$ cat config.mk
export PLATFORM = ihp-sg13g2
export DESIGN_NAME = grant_request_sequencer
export DESIGN_NICKNAME = d
export VERILOG_FILES = /design/src/rtl/grant_request_sequencer.sv
export SDC_FILE = /design/constraint.sdc
export NUM_CORES = 1
export LEC_CHECK = 0
export BUFFER_PORTS_ARGS = -buffer_cell sg13g2_buf_4
export CORE_AREA = 18 18 81 84
export CTS_BUF_LIST = sg13g2_buf_8
export DETAILED_ROUTE_END_ITERATION = 10
export DIE_AREA = 0 0 99 102
export PLACE_DENSITY = 0.5
export SLEW_MARGIN = 20
export SYNTH_ARGS = -nofsm -noshare
export SYNTH_HDL_FRONTEND = slang
export SYNTH_SLANG_ARGS = --single-unit
$ cat constraint.sdc
create_clock -name i_ck -period 1.05 [get_ports i_ck]
set_input_delay 0.21 -clock i_ck [delete_from_list [all_inputs] [get_ports i_ck]]
set_output_delay 0.21 -clock i_ck [all_outputs]
set_load 0.005 [all_outputs]
$ cat src/rtl/grant_request_sequencer.sv
// grant_request_sequencer
// Turns a requester's req/done level handshake and a resource-ready level
// into the four single-cycle transition pulses of the downstream
// IDLE/REQUESTING/GRANT/REVOKE arbitration FSM. It also enforces a maximum
// grant length, counted only while i_granted is high, and a post-revoke
// cooldown.
// Optional feature: define GRANT_REQ_SEQ_STATS_EN to add saturating grant
// and forced-revoke statistics counters with a synchronous clear.
module grant_request_sequencer #(
  parameter int MAX_GRANT_CYCLES = 16,
  parameter int COOLDOWN_CYCLES  = 2,
  parameter int STAT_W           = 16
) (
  input  logic              i_ck,
  input  logic              i_arst,
  input  logic              i_req,
  input  logic              i_ready,
  input  logic              i_done,
  input  logic              i_granted,
`ifdef GRANT_REQ_SEQ_STATS_EN
  input  logic              i_statClr,
  output logic [STAT_W-1:0] o_grantCount,
  output logic [STAT_W-1:0] o_forcedCount,
`endif
  output logic              o_stateTransition1,
  output logic              o_stateTransition2,
  output logic              o_stateTransition3,
  output logic              o_stateTransition4,
  output logic              o_forcedRevoke,
  output logic              o_busy
);

  localparam int HCW = $clog2(MAX_GRANT_CYCLES + 1);
  localparam int CCW = (COOLDOWN_CYCLES < 1) ? 1 : $clog2(COOLDOWN_CYCLES + 1);
  localparam logic [HCW-1:0] HOLD_LAST = HCW'(MAX_GRANT_CYCLES - 1);
  localparam logic [CCW-1:0] COOL_LOAD = CCW'(COOLDOWN_CYCLES);

  // Three-bit encoding leaves spare codes; any of them falls back to IDLE.
  typedef enum logic [2:0] {
    S_IDLE       = 3'd0,
    S_WAIT_READY = 3'd1,
    S_HOLD       = 3'd2,
    S_COOLDOWN   = 3'd3
  } state_t;

  state_t         state_reg, state_next;
  logic [HCW-1:0] hold_cnt_reg, hold_cnt_next;
  logic [CCW-1:0] cool_cnt_reg, cool_cnt_next;
  logic           t1_reg, t1_next;
  logic           t2_reg, t2_next;
  logic           t3_reg, t3_next;
  logic           t4_reg, t4_next;
  logic           forced_reg, forced_next;
  logic           busy_reg;
  logic           limit_hit;

  // The limit only counts as reached on a cycle where the grant is really held.
  assign limit_hit = i_granted && (hold_cnt_reg == HOLD_LAST);

  // Next-state, counter and pulse decode; at most one pulse per cycle by construction.
  always_comb begin
    state_next    = state_reg;
    hold_cnt_next = hold_cnt_reg;
    cool_cnt_next = cool_cnt_reg;
    t1_next       = 1'b0;
    t2_next       = 1'b0;
    t3_next       = 1'b0;
    t4_next       = 1'b0;
    forced_next   = 1'b0;
    case (state_reg)
      S_IDLE: begin
        if (i_req) begin
          t1_next    = 1'b1;
          state_next = S_WAIT_READY;
        end
      end
      S_WAIT_READY: begin
        // A dropped i_req does not abandon the sequence here.
        if (i_ready) begin
          t2_next       = 1'b1;
          hold_cnt_next = '0;
          state_next    = S_HOLD;
        end
      end
      S_HOLD: begin
        if (i_done || limit_hit) begin
          t3_next       = 1'b1;
          forced_next   = limit_hit && !i_done;
          cool_cnt_next = COOL_LOAD;
          state_next    = S_COOLDOWN;
        end else if (i_granted) begin
          hold_cnt_next = hold_cnt_reg + HCW'(1);
        end
      end
      S_COOLDOWN: begin
        if (cool_cnt_reg == '0) begin
          t4_next    = 1'b1;
          state_next = S_IDLE;
        end else begin
          cool_cnt_next = cool_cnt_reg - CCW'(1);
        end
      end
      default: begin
        state_next    = S_IDLE;
        hold_cnt_next = '0;
        cool_cnt_next = '0;
      end
    endcase
  end

  // State, counters and all outputs registered together; reset aborts everything.
  always_ff @(posedge i_ck or posedge i_arst) begin
    if (i_arst) begin
      state_reg    <= S_IDLE;
      hold_cnt_reg <= '0;
      cool_cnt_reg <= '0;
      t1_reg       <= 1'b0;
      t2_reg       <= 1'b0;
      t3_reg       <= 1'b0;
      t4_reg       <= 1'b0;
      forced_reg   <= 1'b0;
      busy_reg     <= 1'b0;
    end else begin
      state_reg    <= state_next;
      hold_cnt_reg <= hold_cnt_next;
      cool_cnt_reg <= cool_cnt_next;
      t1_reg       <= t1_next;
      t2_reg       <= t2_next;
      t3_reg       <= t3_next;
      t4_reg       <= t4_next;
      forced_reg   <= forced_next;
      busy_reg     <= (state_next != S_IDLE);
    end
  end

  assign o_stateTransition1 = t1_reg;
  assign o_stateTransition2 = t2_reg;
  assign o_stateTransition3 = t3_reg;
  assign o_stateTransition4 = t4_reg;
  assign o_forcedRevoke     = forced_reg;
  assign o_busy             = busy_reg;

`ifdef GRANT_REQ_SEQ_STATS_EN
  logic [STAT_W-1:0] grant_cnt_reg;
  logic [STAT_W-1:0] forced_cnt_reg;

  // Saturating statistics; they count the visible pulses and a clear beats an increment.
  always_ff @(posedge i_ck or posedge i_arst) begin
    if (i_arst) begin
      grant_cnt_reg  <= '0;
      forced_cnt_reg <= '0;
    end else if (i_statClr) begin
      grant_cnt_reg  <= '0;
      forced_cnt_reg <= '0;
    end else begin
      if (t2_reg && (grant_cnt_reg != '1))
        grant_cnt_reg <= grant_cnt_reg + STAT_W'(1);
      if (forced_reg && (forced_cnt_reg != '1))
        forced_cnt_reg <= forced_cnt_reg + STAT_W'(1);
    end
  end

  assign o_grantCount  = grant_cnt_reg;
  assign o_forcedCount = forced_cnt_reg;
`endif

endmodule

Yosys cells after proc, flatten, opt, wreduce, memory -nomap -nowiden
Cells that the tools add are included.

storage, ports and cells
  bits in registers = 16
  input bits = 6
  output and inout port bits = 6
  word-level logic and storage cells = 55

cells by class
  add/sub/neg operators = 2
  equal/unequal tests = 9
  multiplexer cells = 22
  bitwise gates (word level) = 2
  reductions and logical operators = 11

operator list
  kind                 count
  $mux 5               3
  $pmux 5 s3           1
  $mux 3               4
  $pmux 3 s4           1
  $mux 1               10
  $ne 2x2->1 const B   5
  $eq 3x2->1 const B   2
  $pmux 2 s3           1
  $add 5x1->5 const B  1
  $eq 5x4->1 const B   1
  $mux 2               2
  $reduce_and 4->1     1
  $reduce_or 2->1      2
  $eq 3x1->1 const B   1
  $logic_not 3->1      1
  $reduce_and 3->1     1
  $reduce_bool 3->1    1
  $logic_and 1x1->1    2
  $logic_not 2->1      1
  $not 1->1            2
  $sub 2x1->2 const B  1
  $logic_not 1->1      1
  $logic_or 1x1->1     1

Logic depth before layout (Yosys ltp)
Gate-level depths: netlist of run 1.

  word-level depth = 6
  gate-level depth with buffers = 5
  mapped depth without buffers = 4

Worst setup path before layout of run 1
Ideal clock, no wire load.

  kind = register to register
  start point = reg state_reg[1]
  end point = reg hold_cnt_reg[3]
  setup time = 0.124 ns
  arrival time = 0.686 ns
  required time = 0.926 ns
  slack = 0.240 ns
  cell stages (with the launch flop) = 5
  buffers on the path = 0
  period minus slack after synthesis = 0.810 ns
  path through = dfrbpq_1 -> nor2b_2 -> a22oi_1 -> a21oi_1 -> o21ai_1

on the way
  longest elaborated chain between the ends = 4
  elaborated cells between the ends (all ways) = 11
  classes of those cells = eq/ne: 6; mux: 1; bitwise: 1; reduce/logical: 3

RTL lines
  what                                           RTL line  text
  from (decl)                                    46        state_t state_reg, state_next;
  from (signal assigned)                         124       state_reg <= state_next;
  $eq 3x2->1 or $logic_not 3->1 (tied branches)  70        case (state_reg)
  $reduce_or 2->1 (no line)                      --
  $not 1->1 (no line)                            --
  $reduce_and 4->1 (no line)                     --
  to (signal assigned)                           125       hold_cnt_reg <= hold_cnt_next;
  to (decl)                                      47        logic [HCW-1:0] hold_cnt_reg, hold_cnt_next;

Several ways; a longest one is shown, not always the timed one.
A chain may end at the register's enable or synchronous reset.

Worst setup path in the final report of run 1
  start point = reg hold_cnt_reg[3]
  end point = reg state_reg[0]

on the way
  longest elaborated chain between the ends = 5

RTL lines
  what                     RTL line  text
  $eq 5x4->1               58        assign limit_hit = i_granted && (hold_cnt_reg == HOLD_LAST);
  $logic_and 1x1->1        58
  $logic_or 1x1->1         86        if (i_done || limit_hit) begin
  $mux 3                   86
  $pmux 3 s4               70
  named net state_next[0]  46

The timed path passes the listed nets, and every way through them passes these cells.

==> impl_metrics.ini, run 1 <==
[status]
status = finished, final reports clean

[global_route]
first_global_vias = 595
grt_max_degree = 9
grt_overflow = 0
antenna_found_initial = 0
grt_pass1_wl_microns = 3620
grt_util_all_layers_pct = 3.59

[yosys]
ys_seq_elements = 15
synthFlopType = dfrbpq_1
netlist_area_sq_mm = 0.00131
avgSynthCellArea_sq_um = 17.0
synth.top_cells.by_area = dfrbpq_1 56%, a21oi_1 6.2%, o21ai_1 5.5%
synth_cell_types = 24
syn-num-nets = 83
syn_inst = 77
ys_warn_count = 1
synth_area_leader_cell = dfrbpq_1
synth_top_area_share_pct = 56.2
seq_area_frac_synth_pct = 56.2

[cts]
cts_root_buf = buf_8
hold_buffers = 0
clk_latency_ps = 140
clkTransAtPathRegs_ps = 20
clk_path_buf_depth = 2
cts-resized-gates = 0
cts_inserted_buffers = 5
cts_setup_buffers = 0
cts_max_level = 2
cts_tree = done
clock-sinks = 15

[sta]
worstMarginPinSlew_ps = 246
hold_violations = 0
final.setup.tns_ps = 0
drv_fanout = 0
setup_viol = 0
relSlewSlack_pct = 90.2
setup_ws_ps = 143
rsz0062_at_grt = no
clock_skew_ps = 2.24
fin_crit_ps = 907
fmax_mhz = 1100
final_max_slew_viol_count = 0
period_share_pct = 86.4

[final_layout]
final_cell_mix = 15 x dfrbpq_1, 11 x buf_4, 10 x inv_1
final_common_cell = dfrbpq_1
largest_reg_flops = 5
fill_cells = 260
areaGrowthSynthToFinish_pct = 24.0
multi_input_area_sq_um = 479
fin_cells = 99
fin_util_pct = 40.5
layout-drive-gt1-share_pct = 21.2
fin_area_sq_mm = 0.00162
fin_nets = 106
ff_latch_area_sq_um = 735
n_antenna_cell = 0

[die]
io_pins = 12
row_count = 17
start_util_pct = 32.6
dieArea_sq_mm = 0.0101
coreArea_sq_mm = 0.00401
taps = 0
die_h_microns = 102
chipWidth_microns = 99

[power]
p_leak_nw = 157
p_per_area_mw_per_mm2 = 1290
vdd_drop_max_uv = 7730

[drt]
viasPerCell = 5.75
wl_per_cell_microns = 22.6
drt_pass1_iterations = 3
drt_wl_total_microns = 2240
vias = 569
ant_nets = 0
drcViolationCount = 0
detail_route.iter0.violations = 27

[place]
gp_congestion = 0.454
placed_cells_incl_taps = 93
dpl-instance-area_sq_mm = 0.00150
numPortBuffers = 11
dp_hpwl_microns = 1630
place_ws_ps = 89.1

[worst_hold_path]
hold_path_class = in2reg

[critical_path]
required_ps = 1050
setup.worst_path.class = reg2reg
cp-start-kind = flop
cp_max_fo = 6
cp.arrival_ps = 900
cp-end-kind = flop

[job]
maxCapViolCount = 0
## layout make-up
cell class,instances,share of cell area [%]
Timing Repair Buffer,18,14.1
Clock inverter,1,0.336
Clock buffer,5,7.27
Inverter,10,3.47
Sequential cell,15,45.3
Multi-Input combinational cell,50,29.5
## metal layers
layer	global-route usage (%)	vias to the layer above	routed length, microns
Metal1	-	326	-
Metal4	0	0	0
Metal3	5.28	0	996
Metal5	0	-	0
Metal2	9.50	243	1240
## final timing paths
check | start | to | slack, ps | depth (start not counted)
min | i_req | o_stateTransition1 | 230 | 3
min in group asynchronous | i_arst | hold_cnt_reg[1] | 400 | 2
max | hold_cnt_reg[3] | state_reg[0] | 140 | 3
max reg2reg | hold_cnt_reg[3] | state_reg[0] | 140 | 3
min reg2reg | hold_cnt_reg[4] | hold_cnt_reg[4] | 270 | 2
max in group asynchronous | i_arst | o_stateTransition4 | 430 | 4
## cells in the mapped netlist (2+ instances only)
cell	n
nor2_1	5
dfrbpq_1	15
nor4_1	2
nand2_1	4
nand3b_1	2
nor3_1	7
and2_1	2
o21ai_1	8
a21oi_1	9
inv_1	9
## worst max-delay path: stages (launching register included)
cell      delay [ps]
dfrbpq_1         220
and4_1           270
a21oi_2          120
a221oi_1         150
## cells by family after synthesis
group | Yosys count | share of synthesized area, %
compound gates | 21 | 15.8
simple gates | 29 | 20.8
buf+inv | 12 | 7.21
flops | 15 | 56.2
## per-stage QoR
stage,hold WS [ps],power (mW)
2_1_floorplan,247,1.40
3_3_place_gp,258,1.58
3_5_place_dp,263,1.58
4_1_cts,218,2.10
5_1_grt,229,2.20
6_report,226,2.09
## where the power goes
group,internal (mW),switching [mW]
logic,0.215,0.228
clock network,0.352,0.162
registers,1.03,0.0997
total,1.60,0.489
Power figures use the tool's default switching activity.
==> inputs of run 2 (changes only) <==
--- a/config.mk
+++ b/config.mk
@@ -6,10 +6,10 @@
 export NUM_CORES = 1
 export LEC_CHECK = 0
 export BUFFER_PORTS_ARGS = -buffer_cell sg13g2_buf_4
-export CORE_AREA = 18 18 81 84
+export CORE_AREA = 22 22 85 88
 export CTS_BUF_LIST = sg13g2_buf_8
 export DETAILED_ROUTE_END_ITERATION = 10
-export DIE_AREA = 0 0 99 102
+export DIE_AREA = 0 0 107 110
 export PLACE_DENSITY = 0.5
 export SLEW_MARGIN = 20
 export SYNTH_ARGS = -nofsm -noshare
==> impl_metrics.ini, run 2 (same netlist as run 1, synthesis figures left out) <==
[power]
clkPwrFrac_pct = 24.6
cell_internal_pwr_mw = 1.60
net-switching-power_uw = 503
swShare_pct = 24.0
power_frac_comb_pct = 21.7
vdd_drop_max_uv = 5320
p_per_area_mw_per_mm2 = 1310
p_leak_nw = 162
pwr-share-seq_pct = 53.7

[cts]
clk_latency_ps = 140
cts_setup_buffers = 0
clk_path_buf_depth = 2
cts_max_level = 2
clock-sinks = 15
cts_tree = done
hold_buffers = 0
cts_inserted_buffers = 5
cts_root_buf = buf_8
cts-resized-gates = 0
clkTransAtPathRegs_ps = 20

[final_layout]
fin_util_pct = 39.7
n_antenna_cell = 0
final_common_cell = dfrbpq_1
fin_nets = 106
areaGrowthSynthToFinish_pct = 22.7
largest_reg_flops = 5
layout-drive-gt1-share_pct = 20.2
fill_cells = 253
final_cell_mix = 15 x dfrbpq_1, 11 x buf_4, 10 x inv_1

[die]
chipWidth_microns = 107
io_pins = 12
start_util_pct = 32.4
coreArea_sq_mm = 0.00404
taps = 0
dieArea_sq_mm = 0.0118
die_h_microns = 110
row_count = 17

[job]
maxCapViolCount = 0

[worst_hold_path]
hold_depth = 3
holdPathEnd = o_stateTransition1
hold_start = i_req
hold_path_class = in2reg

[global_route]
first_global_vias = 624
grt_max_degree = 9
grt_overflow = 0
grt_util_all_layers_pct = 3.18
grt_pass1_wl_microns = 3820
antenna_found_initial = 0

[critical_path]
cp-end-kind = flop
reg2reg_from = hold_cnt_reg[3]
cp.arrival_ps = 920
r2r_slack_ps = 120
cp-start-kind = flop
cp_max_fo = 6
setup.worst_path.class = reg2reg
crit_start = hold_cnt_reg[3]
rr_endpoint = state_reg[0]
rr_worst_depth = 3
required_ps = 1040

[drt]
ant_nets = 0
drt_wl_total_microns = 2390
drt_pass1_iterations = 4
drcViolationCount = 0
wl_per_cell_microns = 24.2
viasPerCell = 6.08
vias = 602
detail_route.iter0.violations = 49

[sta]
drv_fanout = 0
hold_violations = 0
worstMarginPinSlew_ps = 252
setup_viol = 0
rsz0062_at_grt = no
final.setup.tns_ps = 0
relSlewSlack_pct = 90.0
fin_crit_ps = 925
clock_skew_ps = 3.08
period_share_pct = 88.1
fmax_mhz = 1080
final_max_slew_viol_count = 0

[place]
dp_hpwl_microns = 1730
numPortBuffers = 11
gp_congestion = 0.471

[status]
status = finished, final reports clean
==> run 2: changes by cell type in the layout (fill, tap and decap cells not counted) <==
cell / change
buf_1: +1
buf_8: -1
==> run 2: layout make-up <==
type | count | area (sq um) | share of cell area, %
sequential | 15 | 735 | 45.8
clock buffer | 5 | 118 | 7.34
inverter | 10 | 56.2 | 3.50
timing repair buffer | 18 | 212 | 13.2
multi-input combinational | 50 | 479 | 29.8
clock inverter | 1 | 5.44 | 0.339
==> run 2: routing by layer <==
| metal | global-route usage [%] | routed length [microns] | vias up |
|---|---|---|---|
| Metal5 | 0 | 0 | - |
| Metal4 | 0 | 3 | 0 |
| Metal2 | 7.39 | 1240 | 278 |
| Metal3 | 5.51 | 1150 | 2 |
| Metal1 | - | - | 322 |
==> run 2: per-stage QoR <==
step | instance area (sq um) | setup slack (ps) | power (mW) | instances | hold WS, ps
after floorplan | 1310 | 240 | 1.40 | 77 | 247
after global placement | 1480 | 88.7 | 1.58 | 93 | 260
after detailed placement | 1480 | 77.1 | 1.59 | 93 | 266
after CTS | 1610 | 138 | 2.11 | 99 | 219
after global routing | 1610 | 66.1 | 2.21 | 99 | 229
final | 1610 | 125 | 2.10 | 99 | 226
==> run 2: worst max-delay path by stage <==
stage | slack [ps] | endpoint | cells after the start
CTS | 140 | state_reg[0] | 3
floorplan | 240 | hold_cnt_reg[3] | 4
global route | 70 | state_reg[0] | 3
finish | 120 | state_reg[0] | 3
detailed placement | 80 | state_reg[0] | 4
global placement | 90 | state_reg[0] | 4
==> run 2: power by group through the flow <==
stage | clock network [mW] | registers [mW] | logic [mW]
after CTS | 0.530 | 1.12 | 0.459
after floorplan | 0 | 1.11 | 0.289
final | 0.516 | 1.13 | 0.456
after global routing | 0.557 | 1.14 | 0.515
after detailed placement | 0 | 1.13 | 0.457
after global placement | 0 | 1.13 | 0.451
==> run 2: critical path: stages, from the launching register on <==
cell and delay (ps):
dfrbpq_1 220, and4_1 270, a21oi_2 130, a221oi_1 160
==> inputs of run 3 (changes only) <==
--- a/config.mk
+++ b/config.mk
@@ -10,7 +10,7 @@
 export CTS_BUF_LIST = sg13g2_buf_8
 export DETAILED_ROUTE_END_ITERATION = 10
 export DIE_AREA = 0 0 107 110
-export PLACE_DENSITY = 0.5
+export PLACE_DENSITY = 0.55
 export SLEW_MARGIN = 20
 export SYNTH_ARGS = -nofsm -noshare
 export SYNTH_HDL_FRONTEND = slang
==> impl_metrics.ini, run 3 (same netlist as run 1, synthesis figures left out) <==
[critical_path]
rr_worst_depth = 3
required_ps = 1050
cp_top_family = simple AND/OR/NAND/NOR gates
cp.arrival_ps = 860
reg2reg_from = hold_cnt_reg[3]
critPathMaxStageDelay_ps = 250
r2r_slack_ps = 190
critPathSlowestCell = and4_1
cp-start-kind = flop
rr_endpoint = state_reg[0]
setup.worst_path.class = reg2reg
cp_max_fo = 6
crit_buf_inv = 0
cp-end-kind = flop
crit_chain = and4_1, a21oi_2, a221oi_1

[die]
taps = 0
coreArea_sq_mm = 0.00404
die_h_microns = 110
dieArea_sq_mm = 0.0118
row_count = 17
io_pins = 12
chipWidth_microns = 107
start_util_pct = 32.4

[drt]
ant_nets = 0
viasPerCell = 6.06
vias = 588
detail_route.iter0.violations = 29
drcViolationCount = 0
wl_per_cell_microns = 21.9
drt_wl_total_microns = 2120
drt_pass1_iterations = 4

[cts]
clk_path_buf_depth = 2
cts_max_level = 2
cts_tree = done
cts_setup_buffers = 0
hold_buffers = 0
cts-resized-gates = 0
clk_latency_ps = 140
cts_inserted_buffers = 5
clkTransAtPathRegs_ps = 20
cts_root_buf = buf_8
clock-sinks = 15

[worst_hold_path]
hold_path_class = in2reg
holdPathEnd = o_stateTransition1
hold_depth = 3
hold_start = i_req

[final_layout]
areaGrowthSynthToFinish_pct = 21.5
fin_nets = 104
final_common_cell = dfrbpq_1
largest_reg_flops = 5
layout-drive-gt1-share_pct = 19.6
fill_cells = 251
final_cell_mix = 15 x dfrbpq_1, 11 x buf_4, 10 x inv_1
n_antenna_cell = 0

[sta]
period_share_pct = 81.8
fmax_mhz = 1160
worstMarginPinSlew_ps = 218
hold_violations = 0
relSlewSlack_pct = 91.3
clock_skew_ps = 2.68
rsz0062_at_grt = no
drv_fanout = 0
final_max_slew_viol_count = 0
setup_viol = 0
fin_crit_ps = 859
final.setup.tns_ps = 0

[status]
status = finished, final reports clean

[global_route]
first_global_vias = 607
grt_overflow = 0
grt_pass1_wl_microns = 3610
antenna_found_initial = 0
grt_util_all_layers_pct = 3.02
grt_max_degree = 9

[place]
numPortBuffers = 11
dp_hpwl_microns = 1550
gp_congestion = 0.453

[power]
p_leak_nw = 162
vdd_drop_max_uv = 4580
p_per_area_mw_per_mm2 = 1310
total_power_mw = 2.08

[job]
maxCapViolCount = 0
## run 3: cell count changes in the layout (fill, tap and decap cells not counted), sizes merged
cell / previous run / this run
buf: 23 / 21
## run 3: worst max path at each step
| stage | startpoint | to | slack (ps) | cells past startpoint |
|---|---|---|---|---|
| finish | hold_cnt_reg[3] | state_reg[0] | 190 | 3 |
| global placement | i_granted | state_reg[0] | 160 | 4 |
| CTS | hold_cnt_reg[3] | state_reg[0] | 180 | 3 |
| detailed placement | i_granted | state_reg[0] | 140 | 4 |
| floorplan | state_reg[1] | hold_cnt_reg[3] | 240 | 4 |
| global route | state_reg[1] | hold_cnt_reg[1] | 100 | 4 |
## run 3: worst min-delay path: stages
cell	delay (ps)
buf_4	60
inv_1	30
nor3_1	30
## run 3: area by class of cell
| type | instances | area (sq um) | area share, % |
|---|---|---|---|
| Timing Repair Buffer | 16 | 196 | 12.3 |
| Clock inverter | 1 | 5.44 | 0.342 |
| Inverter | 10 | 56.2 | 3.54 |
| Clock buffer | 5 | 118 | 7.42 |
| Sequential cell | 15 | 735 | 46.2 |
| Multi-Input combinational cell | 50 | 479 | 30.1 |
## run 3: stage by stage
step / hold WS, ps / util [%] / setup WS (ps) / instance area [sq um] / instances
after floorplan: 247 / - / 240 / 1310 / 77
after CTS: 219 / 39.3 / 183 / 1590 / 97
after detailed placement: 259 / 36.3 / 136 / 1470 / 91
final: 227 / 39.3 / 191 / 1590 / 97
after global placement: 262 / 36.3 / 157 / 1470 / 91
after global routing: 242 / 39.3 / 98.7 / 1590 / 97
## run 3: report_power, final
| group | internal, mW | switching [mW] |
|---|---|---|
| Combinational | 0.207 | 0.229 |
| Sequential | 1.03 | 0.0910 |
| Clock | 0.352 | 0.169 |
| Total | 1.59 | 0.490 |
## run 3: per-layer routing
metal	GRT usage, %	wire (microns)	up-vias
Metal1	-	-	318
Metal2	8.29	1220	261
Metal3	4.24	872	9
Metal4	0	34	0
Metal5	0	0	-
